`config.mk`:
```
export PLATFORM = ihp-sg13g2
export DESIGN_NAME = smag_alu_arbiter
export DESIGN_NICKNAME = d
export VERILOG_FILES = /design/src/rtl/smag_alu_arbiter.sv
export SDC_FILE = /design/constraint.sdc
export NUM_CORES = 1
export LEC_CHECK = 0
export BUFFER_PORTS_ARGS = -buffer_cell sg13g2_buf_2
export CAP_MARGIN = 20
export CORE_ASPECT_RATIO = 1.2
export CORE_UTILIZATION = 48
export DETAILED_ROUTE_END_ITERATION = 10
export PLACE_DENSITY = 0.85
export SLEW_MARGIN = 20
export SYNTH_ARGS = -nofsm -noshare
export SYNTH_HDL_FRONTEND = slang
export SYNTH_SLANG_ARGS = --single-unit
```
`constraint.sdc`:
```
create_clock -name clk -period 4.7 [get_ports clk]
set_input_delay 0.705 -clock clk [delete_from_list [all_inputs] [get_ports clk]]
set_output_delay 0.705 -clock clk [all_outputs]
set_load 0.02 [all_outputs]
```
`src/rtl/smag_alu_arbiter.sv`:
```
// Round-robin arbiter that shares one sign-magnitude subtract datapath
// between NREQ requesters. Each accepted request takes IDLE -> EXEC -> RESP,
// and its result is held in RESP until the consumer takes it.
module smag_alu_arbiter #(
  parameter int N    = 32,
  parameter int NREQ = 4
) (
  input  logic                      clk,
  input  logic                      rst,
  input  logic [NREQ-1:0]           req_valid,
  output logic [NREQ-1:0]           req_ready,
  input  logic [NREQ-1:0]           req_op,
  input  logic [NREQ*N-1:0]         req_a,
  input  logic [NREQ*N-1:0]         req_b,
  output logic [N-1:0]              alu_a,
  output logic [N-1:0]              alu_b,
  input  logic [N-1:0]              alu_c,
  input  logic                      alu_zero,
  input  logic                      alu_neg,
  input  logic                      alu_cout,
  output logic                      rsp_valid,
  input  logic                      rsp_ready,
  output logic [$clog2(NREQ)-1:0]   rsp_id,
  output logic [N-1:0]              rsp_c,
  output logic [2:0]                rsp_flags,
  output logic [15:0]               op_count
);

  localparam int IDW = $clog2(NREQ);

  typedef enum logic [1:0] {IDLE, EXEC, RESP} state_t;

  state_t         state, state_nx;
  logic [IDW-1:0] rr_ptr;
  logic [15:0]    a_reg, b_reg;
  logic           op_reg;
  logic [IDW-1:0] id_reg;
  logic           gnt_any;
  logic [IDW-1:0] gnt_idx;
  logic           accept;

  // Requester index k positions after base, wrapping at NREQ.
  function automatic logic [IDW-1:0] rot_idx(input logic [IDW-1:0] base, input int k);
    int s;
    s = int'(base) + k;
    if (s >= NREQ) s = s - NREQ;
    return IDW'(s);
  endfunction

  // Operands are 16-bit sign-magnitude; the upper bits of each slice are ignored.
  logic unused_bits;
  assign unused_bits = &{1'b0, req_a, req_b};

  // Round-robin search: first valid requester at or after rr_ptr.
  always_comb begin
    // NOTE: every signal written here gets a default first, so no path leaves it unassigned and no latch is inferred.
    gnt_any = 1'b0;
    gnt_idx = '0;
    for (int k = 0; k < NREQ; k++) begin
      if (!gnt_any && req_valid[rot_idx(rr_ptr, k)]) begin
        gnt_any = 1'b1;
        gnt_idx = rot_idx(rr_ptr, k);
      end
    end
  end

  // One-hot ready only while idle and out of reset.
  always_comb begin
    req_ready = '0;
    if (state == IDLE && !rst && gnt_any) req_ready[gnt_idx] = 1'b1;
  end

  assign accept    = (state == IDLE) && gnt_any;
  assign rsp_valid = (state == RESP);

  // Next-state logic: EXEC always lasts one cycle, RESP waits for the consumer.
  always_comb begin
    state_nx = state;
    case (state)
      IDLE:    if (accept) state_nx = EXEC;
      EXEC:    state_nx = RESP;
      RESP:    if (rsp_ready) state_nx = IDLE;
      default: state_nx = IDLE;
    endcase
  end

  // State register.
  always_ff @(posedge clk or posedge rst) begin
    // NOTE: sequential state uses non-blocking assignments so every register samples pre-edge values.
    if (rst) state <= IDLE;
    else     state <= state_nx;
  end

  // Operand capture on accept; later req_* changes cannot disturb the operation.
  always_ff @(posedge clk or posedge rst) begin
    if (rst) begin
      a_reg  <= '0;
      b_reg  <= '0;
      op_reg <= 1'b0;
      id_reg <= '0;
      rr_ptr <= '0;
    end else if (accept) begin
      a_reg  <= req_a[int'(gnt_idx)*N +: 16];
      b_reg  <= req_b[int'(gnt_idx)*N +: 16];
      op_reg <= req_op[gnt_idx];
      id_reg <= gnt_idx;
      rr_ptr <= rot_idx(gnt_idx, 1);
    end
  end

  // Datapath operands; for add, b's sign is flipped so a+b becomes a-(-b).
  always_comb begin
    alu_a        = '0;
    alu_b        = '0;
    alu_a[15:0]  = a_reg;
    alu_b[15:0]  = {b_reg[15] ^ op_reg, b_reg[14:0]};
  end

  // Result capture in EXEC; held unchanged through RESP.
  always_ff @(posedge clk or posedge rst) begin
    if (rst) begin
      rsp_c     <= '0;
      rsp_flags <= '0;
      rsp_id    <= '0;
    end else if (state == EXEC) begin
      rsp_c     <= alu_c;
      rsp_flags <= {alu_cout, alu_neg, alu_zero};
      rsp_id    <= id_reg;
    end
  end

  // Completed-response counter, wraps naturally at 16 bits.
  always_ff @(posedge clk or posedge rst) begin
    if (rst)                              op_count <= '0;
    else if (state == RESP && rsp_ready)  op_count <= op_count + 16'd1;
  end

endmodule

```
# Yosys cells after proc, flatten, opt, wreduce, memory -nomap -nowiden
# Cells that the tools add are included.
[totals]
register_bits = 92
latch_bits = 0
ram_bits = 0
rom_bits = 0
in_bits = 302
output_inout_bits = 122
wordCells = 81
n_memories = 0
[op_classes]
add_sub_neg = 10
n_mul = 0
div_mod_pow = 0
n_lt_le_gt_ge = 11
eq_ne = 4
shift = 2
muxes = 29
n_bitwise = 1
reduce_logical = 14
[op_table]
columns = ["cell", "count"]
rows = [
  ["$shiftx 128x8->16", 2],
  ["$mux 2", 11],
  ["$add 16x1->16 const B", 1],
  ["$lt 2x3->1 const B", 5],
  ["$ge 3x3->1 const B", 4],
  ["$bmux 1 s2", 5],
  ["$mux 1", 10],
  ["$sub 2x1->2 const B", 5],
  ["$logic_and 1x1->1", 8],
  ["$add 2x1->3 const B", 2],
  ["$add 2x2->3 const B", 2],
  ["$pmux 2 s3", 1],
  ["$logic_not 1->1", 4],
  ["$mux 4", 1],
  ["$ge 2x3->1 const B", 1],
  ["$demux 1 s2", 1],
  ["$eq 2x1->1 const B", 1],
  ["$eq 2x2->1 const B", 1],
  ["$ge 2x1->1 const B", 1],
  ["$logic_not 2->1", 1],
  ["$ne 2x1->1 const B", 1],
  ["$ne 2x2->1 const B", 1],
  ["$reduce_and 2->1", 1],
  ["$xor 1x1->1", 1],
]

# Logic depth before layout (Yosys ltp)
# Gate-level depths: netlist of run 1.
[logic_depth]
ltp_word = 19
ltp_mapped = 9
mapped_depth_nobuf = 6

# Worst setup path before layout of run 1
# OpenSTA, ideal clock, no wires.
[synth_timing]
kind = "input -> output"
startpoint = "in req_valid[2]"
endpoint = "out req_ready[0]"
t_arrival_ps = 1599
required_time_ps = 3995
slack_ps = 2396
stages = 7
n_path_buf = 3
cell_sequence = "nor2b_1 > a221oi_1 > buf_8 > buf_16 > buf_8 > nor2_1 > nor4_1"
[synth_between]
elab_chain_len = 17
word_cells_on_any_way = 29
classes_between = "2 x order compare; 19 x mux; 8 x reduce/logical"
[synth_rtl]
columns = ["element", "line", "source"]
rows = [
  ["start, declared", "10", "input logic [NREQ-1:0] req_valid,"],
  ["$bmux 1 s2", "60", "if (!gnt_any && req_valid[rot_idx(rr_ptr, k)]) begin"],
  ["$mux 1 (implied by the code)", "60", ""],
  ["$mux 1", "60", ""],
  ["$logic_not 1->1", "60", ""],
  ["$logic_and 1x1->1", "60", ""],
  ["$mux 1", "60", ""],
  ["$logic_not 1->1", "60", ""],
  ["$logic_and 1x1->1", "60", ""],
  ["$mux 1", "60", ""],
  ["$logic_not 1->1", "60", ""],
  ["$logic_and 1x1->1", "60", ""],
  ["$mux 2", "60", ""],
  ["$lt 2x3->1 (implied by the code) or $ge 2x1->1 (tied branches)", "70", "if (state == IDLE && !rst && gnt_any) req_ready[gnt_idx] = 1'b1;"],
  ["$logic_and 1x1->1 (implied by the code)", "70", ""],
  ["$mux 1 (implied by the code)", "70", ""],
  ["$demux 1 s2", "70", ""],
  ["$mux 4 *", "70", ""],
  ["end, declared", "11", "output logic [NREQ-1:0] req_ready,"],
]
# Mark *: on every way between the ends. The rest lies on a longest branch, timed or not. The select of a mux whose other input is x is not followed.

# Worst setup path in the final report of run 1
# Same ends and word-level chain as after synthesis.

==> qor.yml, run 1 <==
detailed_routing:
  ant_nets: 0
  wl_um: 26000
  wl_metal3_um: 12100
  dr.pass1.iters: 4
  routedWlPerCell_um: 29.8
  drt-metal2-wl_um: 13100
  route.vias.total: 5161
  drc_errors: 0
  drt_iter0_markers: 282
  dr_wl_metal4_um: 738
  vias_per_cell: 5.93
sta:
  finClkSkew_ns: 0.00776
  slew_headroom_pct: 77.7
  hold_viol: 0
  fin_crit_sh_pct: 55.8
  fmax_mhz: 381
  layout_setup_ws_ns: 2.08
  drv_fanout: 1
  period_needed_ns: 2.62
  setup_violations: 0
  worst_pin_slew_ns: 0.560
  rsz0062_at_grt: "false"
  slew_violations: 0
  setup-tns-final_ns: 0
  whs_ns: 0.287
cts:
  cts-root-buf: "buf_8"
  ctsHoldBuffers: 0
  cts_buffers: 17
  cts_buffer_depth: 2
  cts.sinks: 92
  postCtsSetupBuffers: 0
  clkTransAtPathRegs_ns: 0.03
  cts-resized-gates: 0
  insertion_delay_ns: 0.30
  cts.htree.levels: 4
  cts_tree: "built"
logic_synthesis:
  synth_area_per_cell_um2: 17.7
  ys.flop_type: "dfrbpq_1"
  yosysWarnings: 1
  synth_common_cells: "dfrbpq_1, o21ai_1, nand3b_1"
  synth_most_common_cell: "dfrbpq_1"
  ys_top_cells_by_area: "dfrbpq_1, nand3b_1, mux2_1, o21ai_1, a221oi_1"
  ys_types: 32
  syn_area_um2: 10100
  synth_cells: 574
  yosysTopAreaCellShare_pct: 44.4
  seq_area_frac_synth_pct: 44.4
  synth_top_area_cell: "dfrbpq_1"
  ys_seq_elements: 92
final_layout:
  insertedDiodeCount: 0
  largest_register_ffs: 32
  n_fill_cell: 1069
  fin_nets: 1170
  regMostFlops: "rsp_c"
  drive_above_1_share_pct: 32.6
  layout-area-overhead-vs-synth_pct: 27.5
setup_path:
  worstSetupPathType: "primary input to output port"
  start_kind: "primary input"
  arrival_ns: 1.92
  path_cells: "buf_2 > nor2b_1 > a221oi_1 > buf_1 > nor2_1 > nor4_1 > buf_2"
  slowest_delay_ns: 0.43
  slowest_stage: "a221oi_1"
  critPathMostFrequentCell: "buf_2"
  cp_max_fo: 8
  cp-end-kind: "output port"
  worstPathRequired_ns: 3.99
global_route:
  grt-ovfl-total: 0
  grt_usage_pct: 10.5
  grt_pass1_wl_um: 37900
  antenna_found_initial: 0
  grt_max_degree: 17
  grt_pass1_vias: 5321
placement:
  place_congestion: 0.627
  port_buffers: 263
  place_ws_ns: 2.07
  dpl.hpwl_um: 21200
floorplanning:
  rows: 41
  start_util_pct: 49.4
  die-area_um2: 32600
  nWellTaps: 0
  dieHeight_um: 194
  num_io_pins: 424
  die_w_um: 168
  core-area_um2: 20500
power_and_ir_drop:
  total_power_uw: 3800
  cellPowerDensity_nw_per_um2: 294
  ir_drop_uv: 4110
  leakagePower_uw: 0.561
run_status:
  status: "finished, violations left"
  violations: "max-fanout violations"
job:
  drv_cap: 0
min_path:
  hold_path.class: "flop to flop"
==> where the power goes <==
| part | internal (uW) | switching (uW) | total [uW] |
|---|---|---|---|
| Clock | 511 | 232 | 744 |
| Combinational | 642 | 761 | 1400 |
| Sequential | 1540 | 117 | 1650 |
| Total | 2690 | 1110 | 3800 |
==> cell usage in the layout, fill, tap and decap left out <==
cell type  instances
a21o_1             3
a21oi_1           33
a21oi_2            1
a221oi_1          34
and2_1            37
and3_1             2
and4_1             4
buf_1             85
buf_16            16
buf_2            263
buf_8              1
dfrbpq_1          92
inv_1             10
inv_2              1
mux2_1            38
nand2_1           10
nand2_2            1
nand2b_1           3
nand3_1            4
nand3b_1          66
nand4_1            2
nor2_1             1
nor2b_1            2
nor2b_2            1
nor4_1             5
o21ai_1           70
or2_1              1
or3_1             34
tielo             32
xnor2_1           12
xor2_1             6
==> final timing paths <==
kind | from | endpoint | slack, ns | cells after the start
setup / recovery | req_valid[2] | req_ready[0] | 2.08 | 7
hold / removal | id_reg[1] | id_reg[1] | 0.29 | 2
setup reg to reg | rr_ptr[1] | b_reg[5] | 2.65 | 9
hold reg to reg | id_reg[1] | id_reg[1] | 0.29 | 2
max in group asynchronous | rst | rsp_c[7] | 2.89 | 7
min in group asynchronous | rst | b_reg[4] | 0.79 | 2
==> cells by family after synthesis <==
logic type / after synthesis / share of synthesized area, %
compound gates: 141 / 14.6
xor+xnor: 18 / 2.57
buf+inv: 111 / 12.3
flops: 92 / 44.4
mux: 38 / 6.79
other cells: 1 / 0.0715
simple gates: 173 / 19.3
==> critical path, delay by kind of cell <==
family	cells	cell delay [ns]
simple gates	3	0.28
compound gates	1	0.43
buf+inv	3	0.50
==> area by class of cell <==
cell class | instances | area, um2 | area share [%]
clock buffer | 17 | 749 | 5.79
clock inverter | 4 | 21.8 | 0.168
inverter | 7 | 39.9 | 0.308
multi-input combinational | 370 | 4390 | 33.9
sequential | 92 | 4510 | 34.8
tie | 32 | 232 | 1.79
timing repair buffer | 348 | 3000 | 23.2
==> metal layers <==
layer   part of all wire [%]  global-route usage (%)
Metal2                    50                    25.8
Metal5                     0                       0
Metal4                   2.8                   0.100
Metal3                    47                    17.0
==> through the flow <==
stage,utilization (%),std cells,cell area [um2]
after global routing,63.0,870,12900
after detailed placement,59.3,849,12200
final,63.0,870,12900
after global placement,59.3,849,12200
after floorplan,-,605,10400
after CTS,63.0,870,12900
Power figures use the tool's default switching activity.
==> run 2: changes to the inputs <==
--- a/config.mk
+++ b/config.mk
@@ -8,9 +8,9 @@
 export BUFFER_PORTS_ARGS = -buffer_cell sg13g2_buf_2
 export CAP_MARGIN = 20
 export CORE_ASPECT_RATIO = 1.2
-export CORE_UTILIZATION = 48
+export CORE_UTILIZATION = 40
 export DETAILED_ROUTE_END_ITERATION = 10
-export PLACE_DENSITY = 0.85
+export PLACE_DENSITY = 0.75
 export SLEW_MARGIN = 20
 export SYNTH_ARGS = -nofsm -noshare
 export SYNTH_HDL_FRONTEND = slang
==> constraint.sdc (replaced) <==
create_clock -name clk -period 2.3 [get_ports clk]
set_input_delay 0.345 -clock clk [delete_from_list [all_inputs] [get_ports clk]]
set_output_delay 0.345 -clock clk [all_outputs]
set_load 0.02 [all_outputs]
==> run 2 against run 1 <==
  * The run still ends with max-fanout violations unresolved
  * Cell count is 0.92% higher
  * Final area is 1.1% higher
  * Wire length is 1.9% higher
  * Highest routed layer is now Metal5
==> qor.yml, run 2 (synthesis gave the netlist of run 1 again) <==
run_status:
  status: "finished, violations left"
  violations: "max-fanout violations"
detailed_routing:
  drc_errors: 0
  routedWlPerCell_um: 30.1
  vias_per_cell: 5.73
  dr.pass1.iters: 4
  dr_wl_metal4_um: 457
  wl_um: 26500
  drt_iter0_markers: 200
  ant_nets: 0
  wl_metal3_um: 12800
  drt-metal2-wl_um: 13200
  route.vias.total: 5033
cts:
  cts_tree: "built"
  cts.sinks: 92
  ctsHoldBuffers: 0
  cts_buffer_depth: 2
  insertion_delay_ns: 0.29
  cts-root-buf: "buf_8"
  cts_buffers: 17
  cts-resized-gates: 0
  clkTransAtPathRegs_ns: 0.03
  cts.htree.levels: 4
  postCtsSetupBuffers: 0
floorplanning:
  rows: 45
  die-area_um2: 37800
  core-area_um2: 24700
  num_io_pins: 424
  dieHeight_um: 209
  start_util_pct: 41.2
  nWellTaps: 0
  die_w_um: 180
power_and_ir_drop:
  ir_drop_uv: 4930
  combPwrFrac_pct: 37.4
  cellPowerDensity_nw_per_um2: 599
  intPower_uw: 5540
  seqPwrFrac_pct: 43.0
  leakagePower_uw: 0.817
  p_sw_share_pct: 29.4
  netSwitchingPower_uw: 2300
  clockPowerShare_pct: 19.7
global_route:
  antenna_found_initial: 0
  grt_pass1_vias: 5407
  grt-ovfl-total: 0
  grt_usage_pct: 9.23
  grt_max_degree: 17
  grt_pass1_wl_um: 39500
setup_path:
  slowest_stage: "a221oi_1"
  reg2reg_depth: 7
  worstSetupPathType: "flop to output port"
  path_cells: "nand2_2 > a221oi_1 > nor2_1 > nor4_1 > buf_2"
  arrival_ns: 1.50
  r2r_slack_ns: 0.60
  r2r-end: "b_reg[13]"
  crit_buf_inv: 1
  r2r_start: "rr_ptr[1]"
  slowest_delay_ns: 0.43
  cpLargestDelayFamily: "compound AO/OA/AOI/OAI gates"
  start_kind: "flop"
  worstPathRequired_ns: 1.96
  cp_max_fo: 6
  cp-end-kind: "output port"
min_path:
  whs_endpoint: "rsp_c[29]"
  hp-start: "alu_c[29]"
  whs_path_depth: 2
  hold_path.class: "primary input to flop"
sta:
  hold_viol: 0
  fmax_mhz: 543
  slew_violations: 0
  setup-tns-final_ns: 0
  rsz0062_at_grt: "false"
  slew_headroom_pct: 79.2
  drv_fanout: 1
  period_needed_ns: 1.84
  fin_crit_sh_pct: 80.0
  finClkSkew_ns: 0.00461
  setup_violations: 0
  worst_pin_slew_ns: 0.521
  whs_ns: 0.240
final_layout:
  layout-area-overhead-vs-synth_pct: 29.0
  insertedDiodeCount: 0
  largest_register_ffs: 32
  regMostFlops: "rsp_c"
  drive_above_1_share_pct: 33.8
  stdcell_count: 878
  layout_commonest_cell: "buf_2"
  fin_nets: 1178
  final_cell_mix: "buf_2, dfrbpq_1, buf_1"
placement:
  place_congestion: 0.609
  dp.cells: 857
  port_buffers: 263
  dpl.hpwl_um: 21600
job:
  drv_cap: 0
[run 2: cell count changes in the layout (fill, tap and decap cells not counted)]
cell / previous run / this run
buf_8: 1 / 5
buf_1: 85 / 80
buf_4: 0 / 1
buf_2: 263 / 271
[run 2: how the worst max path moves through the flow]
stage	to	start	depth (start not counted)	slack (ns)
after global placement	b_reg[13]	req_valid[2]	8	0.43
after detailed placement	a_reg[10]	req_valid[2]	9	0.45
after global routing	req_ready[0]	rr_ptr[1]	5	0.36
after floorplan	a_reg[0]	rst	1	0.16
final	req_ready[0]	rr_ptr[1]	5	0.46
after CTS	req_ready[0]	rr_ptr[1]	5	0.45
[run 2: cell type report]
class | count | area (um2)
multi-input combinational | 370 | 4390
clock inverter | 4 | 21.8
clock buffer | 17 | 749
tie | 32 | 232
fill | 1376 | 11600
inverter | 7 | 39.9
timing repair buffer | 356 | 3150
sequential | 92 | 4510
[run 2: stage by stage]
stage | area [um2] | util (%) | worst slack [ns] | power, uW
floorplan | 10400 | - | 0.159 | 5460
global placement | 12300 | 50.0 | 0.431 | 6270
detailed placement | 12300 | 50.0 | 0.445 | 6320
CTS | 13100 | 53.1 | 0.453 | 7900
global route | 13100 | 53.1 | 0.360 | 8240
finish | 13100 | 53.1 | 0.459 | 7840
[run 2: routing by layer]
layer   global-route usage (%)  up-vias  share of wire, %
Metal5                       0        -             0.038
Metal4                       0        2               1.7
Metal3                    15.7       72                48
Metal2                    21.8     2295                50
Metal1                       -     2664                 -
[run 2: power by group through the flow]
stage / Sequential [uW] / Combinational (uW) / Clock, uW
final: 3370 / 2930 / 1540
after global routing: 3430 / 3180 / 1630
after CTS: 3380 / 2950 / 1570
after detailed placement: 3390 / 2930 / 0
after global placement: 3370 / 2900 / 0
after floorplan: 3620 / 1840 / 0
==> run 3: changes to the inputs <==
==> constraint.sdc (replaced) <==
create_clock -name clk -period 1.6 [get_ports clk]
set_input_delay 0.24 -clock clk [delete_from_list [all_inputs] [get_ports clk]]
set_output_delay 0.24 -clock clk [all_outputs]
set_load 0.02 [all_outputs]
==> run 3 against run 2 <==
  * Clock skew decreased by 0.00062 ns
  * Sequential power increased by 44%
  * Cell count increased by 1.6%
  * The flow still finishes with violations (max-fanout violations)
  * Via count increased by 1.1%
  * Hold slack got worse by 0.11 ns
  * Sequential cell count unchanged
  * Sequential share of layout area decreased by 0.57 points
  * Power increased by 45%
  * Highest routed layer is now Metal4
  * Global-route usage decreased by 0.13 points
  * First-iteration DRC count decreased by 4.0%
  * Clock-buffer cell count unchanged
  * Critical path type unchanged
  * Worst setup slack got worse by 0.36 ns
==> qor.yml, run 3 (synthesis gave the netlist of run 1 again) <==
detailed_routing:
  wl_metal3_um: 12800
  drc_errors: 0
  ant_nets: 0
  dr.pass1.iters: 4
  dr_wl_metal4_um: 503
  vias_per_cell: 5.70
  route.vias.total: 5086
  drt-metal2-wl_um: 13000
  drt_iter0_markers: 192
  wl_um: 26300
  routedWlPerCell_um: 29.5
final_layout:
  fin_nets: 1192
  largest_register_ffs: 32
  register_area_um2: 4510
  finish.utilization_pct: 54.0
  layout_commonest_cell: "buf_2"
  insertedDiodeCount: 0
  regMostFlops: "rsp_c"
  multi_input_area_um2: 4430
  n_fill_cell: 1380
  layout-area-overhead-vs-synth_pct: 31.2
  stdcell_count: 892
  drive_above_1_share_pct: 35.4
  final_cell_mix: "buf_2, dfrbpq_1, buf_1"
global_route:
  grt_pass1_vias: 5390
  grt-ovfl-total: 0
  grt_max_degree: 17
  antenna_found_initial: 0
  grt_pass1_wl_um: 38700
  grt_usage_pct: 9.10
cts:
  ctsHoldBuffers: 0
  cts_buffer_depth: 2
  cts.sinks: 92
  clkTransAtPathRegs_ns: 0.03
  cts-root-buf: "buf_8"
  cts_buffers: 17
  insertion_delay_ns: 0.30
  cts.htree.levels: 4
  cts_tree: "built"
floorplanning:
  rows: 45
  num_io_pins: 424
  die-area_um2: 37800
  nWellTaps: 0
  die_w_um: 180
  start_util_pct: 41.2
  dieHeight_um: 209
  core-area_um2: 24700
sta:
  slew_violations: 0
  hold_viol: 0
  fin_crit_sh_pct: 93.9
  finClkSkew_ns: 0.00398
  rsz0062_at_grt: "false"
  fmax_mhz: 665
  setup_violations: 0
  drv_fanout: 1
  worst_pin_slew_ns: 0.382
  setup-tns-final_ns: 0
  slew_headroom_pct: 84.8
  period_needed_ns: 1.50
run_status:
  violations: "max-fanout violations"
  status: "finished, violations left"
setup_path:
  start_kind: "flop"
  worstSetupPathType: "flop to output port"
  cp-end-kind: "output port"
  arrival_ns: 1.26
  critPathMostFrequentCell: "buf_2"
  slowest_stage: "dfrbpq_1"
  crit_buf_inv: 3
  cpLargestDelayFamily: "buffers and inverters"
  cp_max_fo: 7
  path_cells: "or3_1 > buf_2 > buf_2 > nor4_1 > buf_2"
  slowest_delay_ns: 0.19
  worstPathRequired_ns: 1.36
power_and_ir_drop:
  intPower_uw: 8060
  leakagePower_uw: 0.800
  ir_drop_uv: 10200
  clockPowerShare_pct: 19.3
  seqPwrFrac_pct: 42.6
  total_power_uw: 11400
  combPwrFrac_pct: 38.1
  p_sw_share_pct: 29.1
  netSwitchingPower_uw: 3310
  cellPowerDensity_nw_per_um2: 854
min_path:
  hold_path.class: "primary input to flop"
placement:
  dpl.hpwl_um: 21700
  place_congestion: 0.633
  dp.cells: 868
  port_buffers: 263
job:
  drv_cap: 0
==> run 3: cell count changes in the layout (fill, tap and decap cells not counted), moves of 2 or more <==
cell,delta
buf_2,+6
nor4_2,+3
buf_1,+2
buf_4,+3
buf_8,+3
nor4_1,-3
==> run 3: repair_timing <==
item	in CTS	in global routing
pin swaps	2	1
hold endpoints to repair	0	0
gates resized for setup	1	7
endpoints found under the setup margin	4	5
setup buffers	2	1
==> run 3: worst paths after layout <==
path                                start            to  slack [ns]  depth (start not counted)
worst min-delay path             alu_c[0]      rsp_c[0]        0.13                          2
worst max register to register  rr_ptr[1]      a_reg[1]        0.18                          9
max in group asynchronous             rst      b_reg[7]        0.90                          4
worst min register to register  id_reg[1]     id_reg[1]        0.29                          2
worst max-delay path             state[0]  req_ready[1]         0.1                          5
min in group asynchronous             rst     rsp_id[1]        0.22                          2
==> run 3: per-layer routing <==
| metal | GRT usage [%] | part of all wire (%) | vias to the layer above |
|---|---|---|---|
| Metal1 | - | - | 2694 |
| Metal2 | 21.3 | 50 | 2303 |
| Metal3 | 15.6 | 49 | 89 |
| Metal4 | 0 | 1.9 | 0 |
| Metal5 | 0 | 0 | - |
==> run 3: final cells by class <==
| type | instances | share of cell area (%) |
|---|---|---|
| Sequential cell | 92 | 33.9 |
| Multi-Input combinational cell | 370 | 33.3 |
| Tie cell | 32 | 1.74 |
| Clock buffer | 17 | 5.63 |
| Clock inverter | 4 | 0.164 |
| Timing Repair Buffer | 370 | 25.0 |
| Inverter | 7 | 0.313 |
==> run 3: worst reg2reg max path: cells and delay by family, from the launching register on <==
kind / cells / stage delay, ns
buffers and inverters: 4 / 0.57
AO/OA/AOI/OAI: 3 / 0.35
flip-flops: 1 / 0.22
AND/OR/NAND/NOR: 2 / 0.17
==> run 3: power by group through the flow <==
stage | clock network (uW) | registers [uW] | logic, uW
after floorplan | 0 | 5190 | 2650
after global placement | 0 | 4840 | 4270
after detailed placement | 0 | 4860 | 4320
after CTS | 2240 | 4850 | 4340
after global routing | 2320 | 4930 | 4690
final | 2200 | 4850 | 4330
==> run 3: stage by stage <==
step           cell area (um2)  hold WS (ns)  worst slack (ns)
6_report                 13300         0.132            0.0970
5_1_grt                  13300         0.104           0.00829
4_1_cts                  13300         0.112           0.00265
3_5_place_dp             12500         0.277            0.0312
3_3_place_gp             12500         0.272            0.0349
2_1_floorplan            10400         0.263             0.226
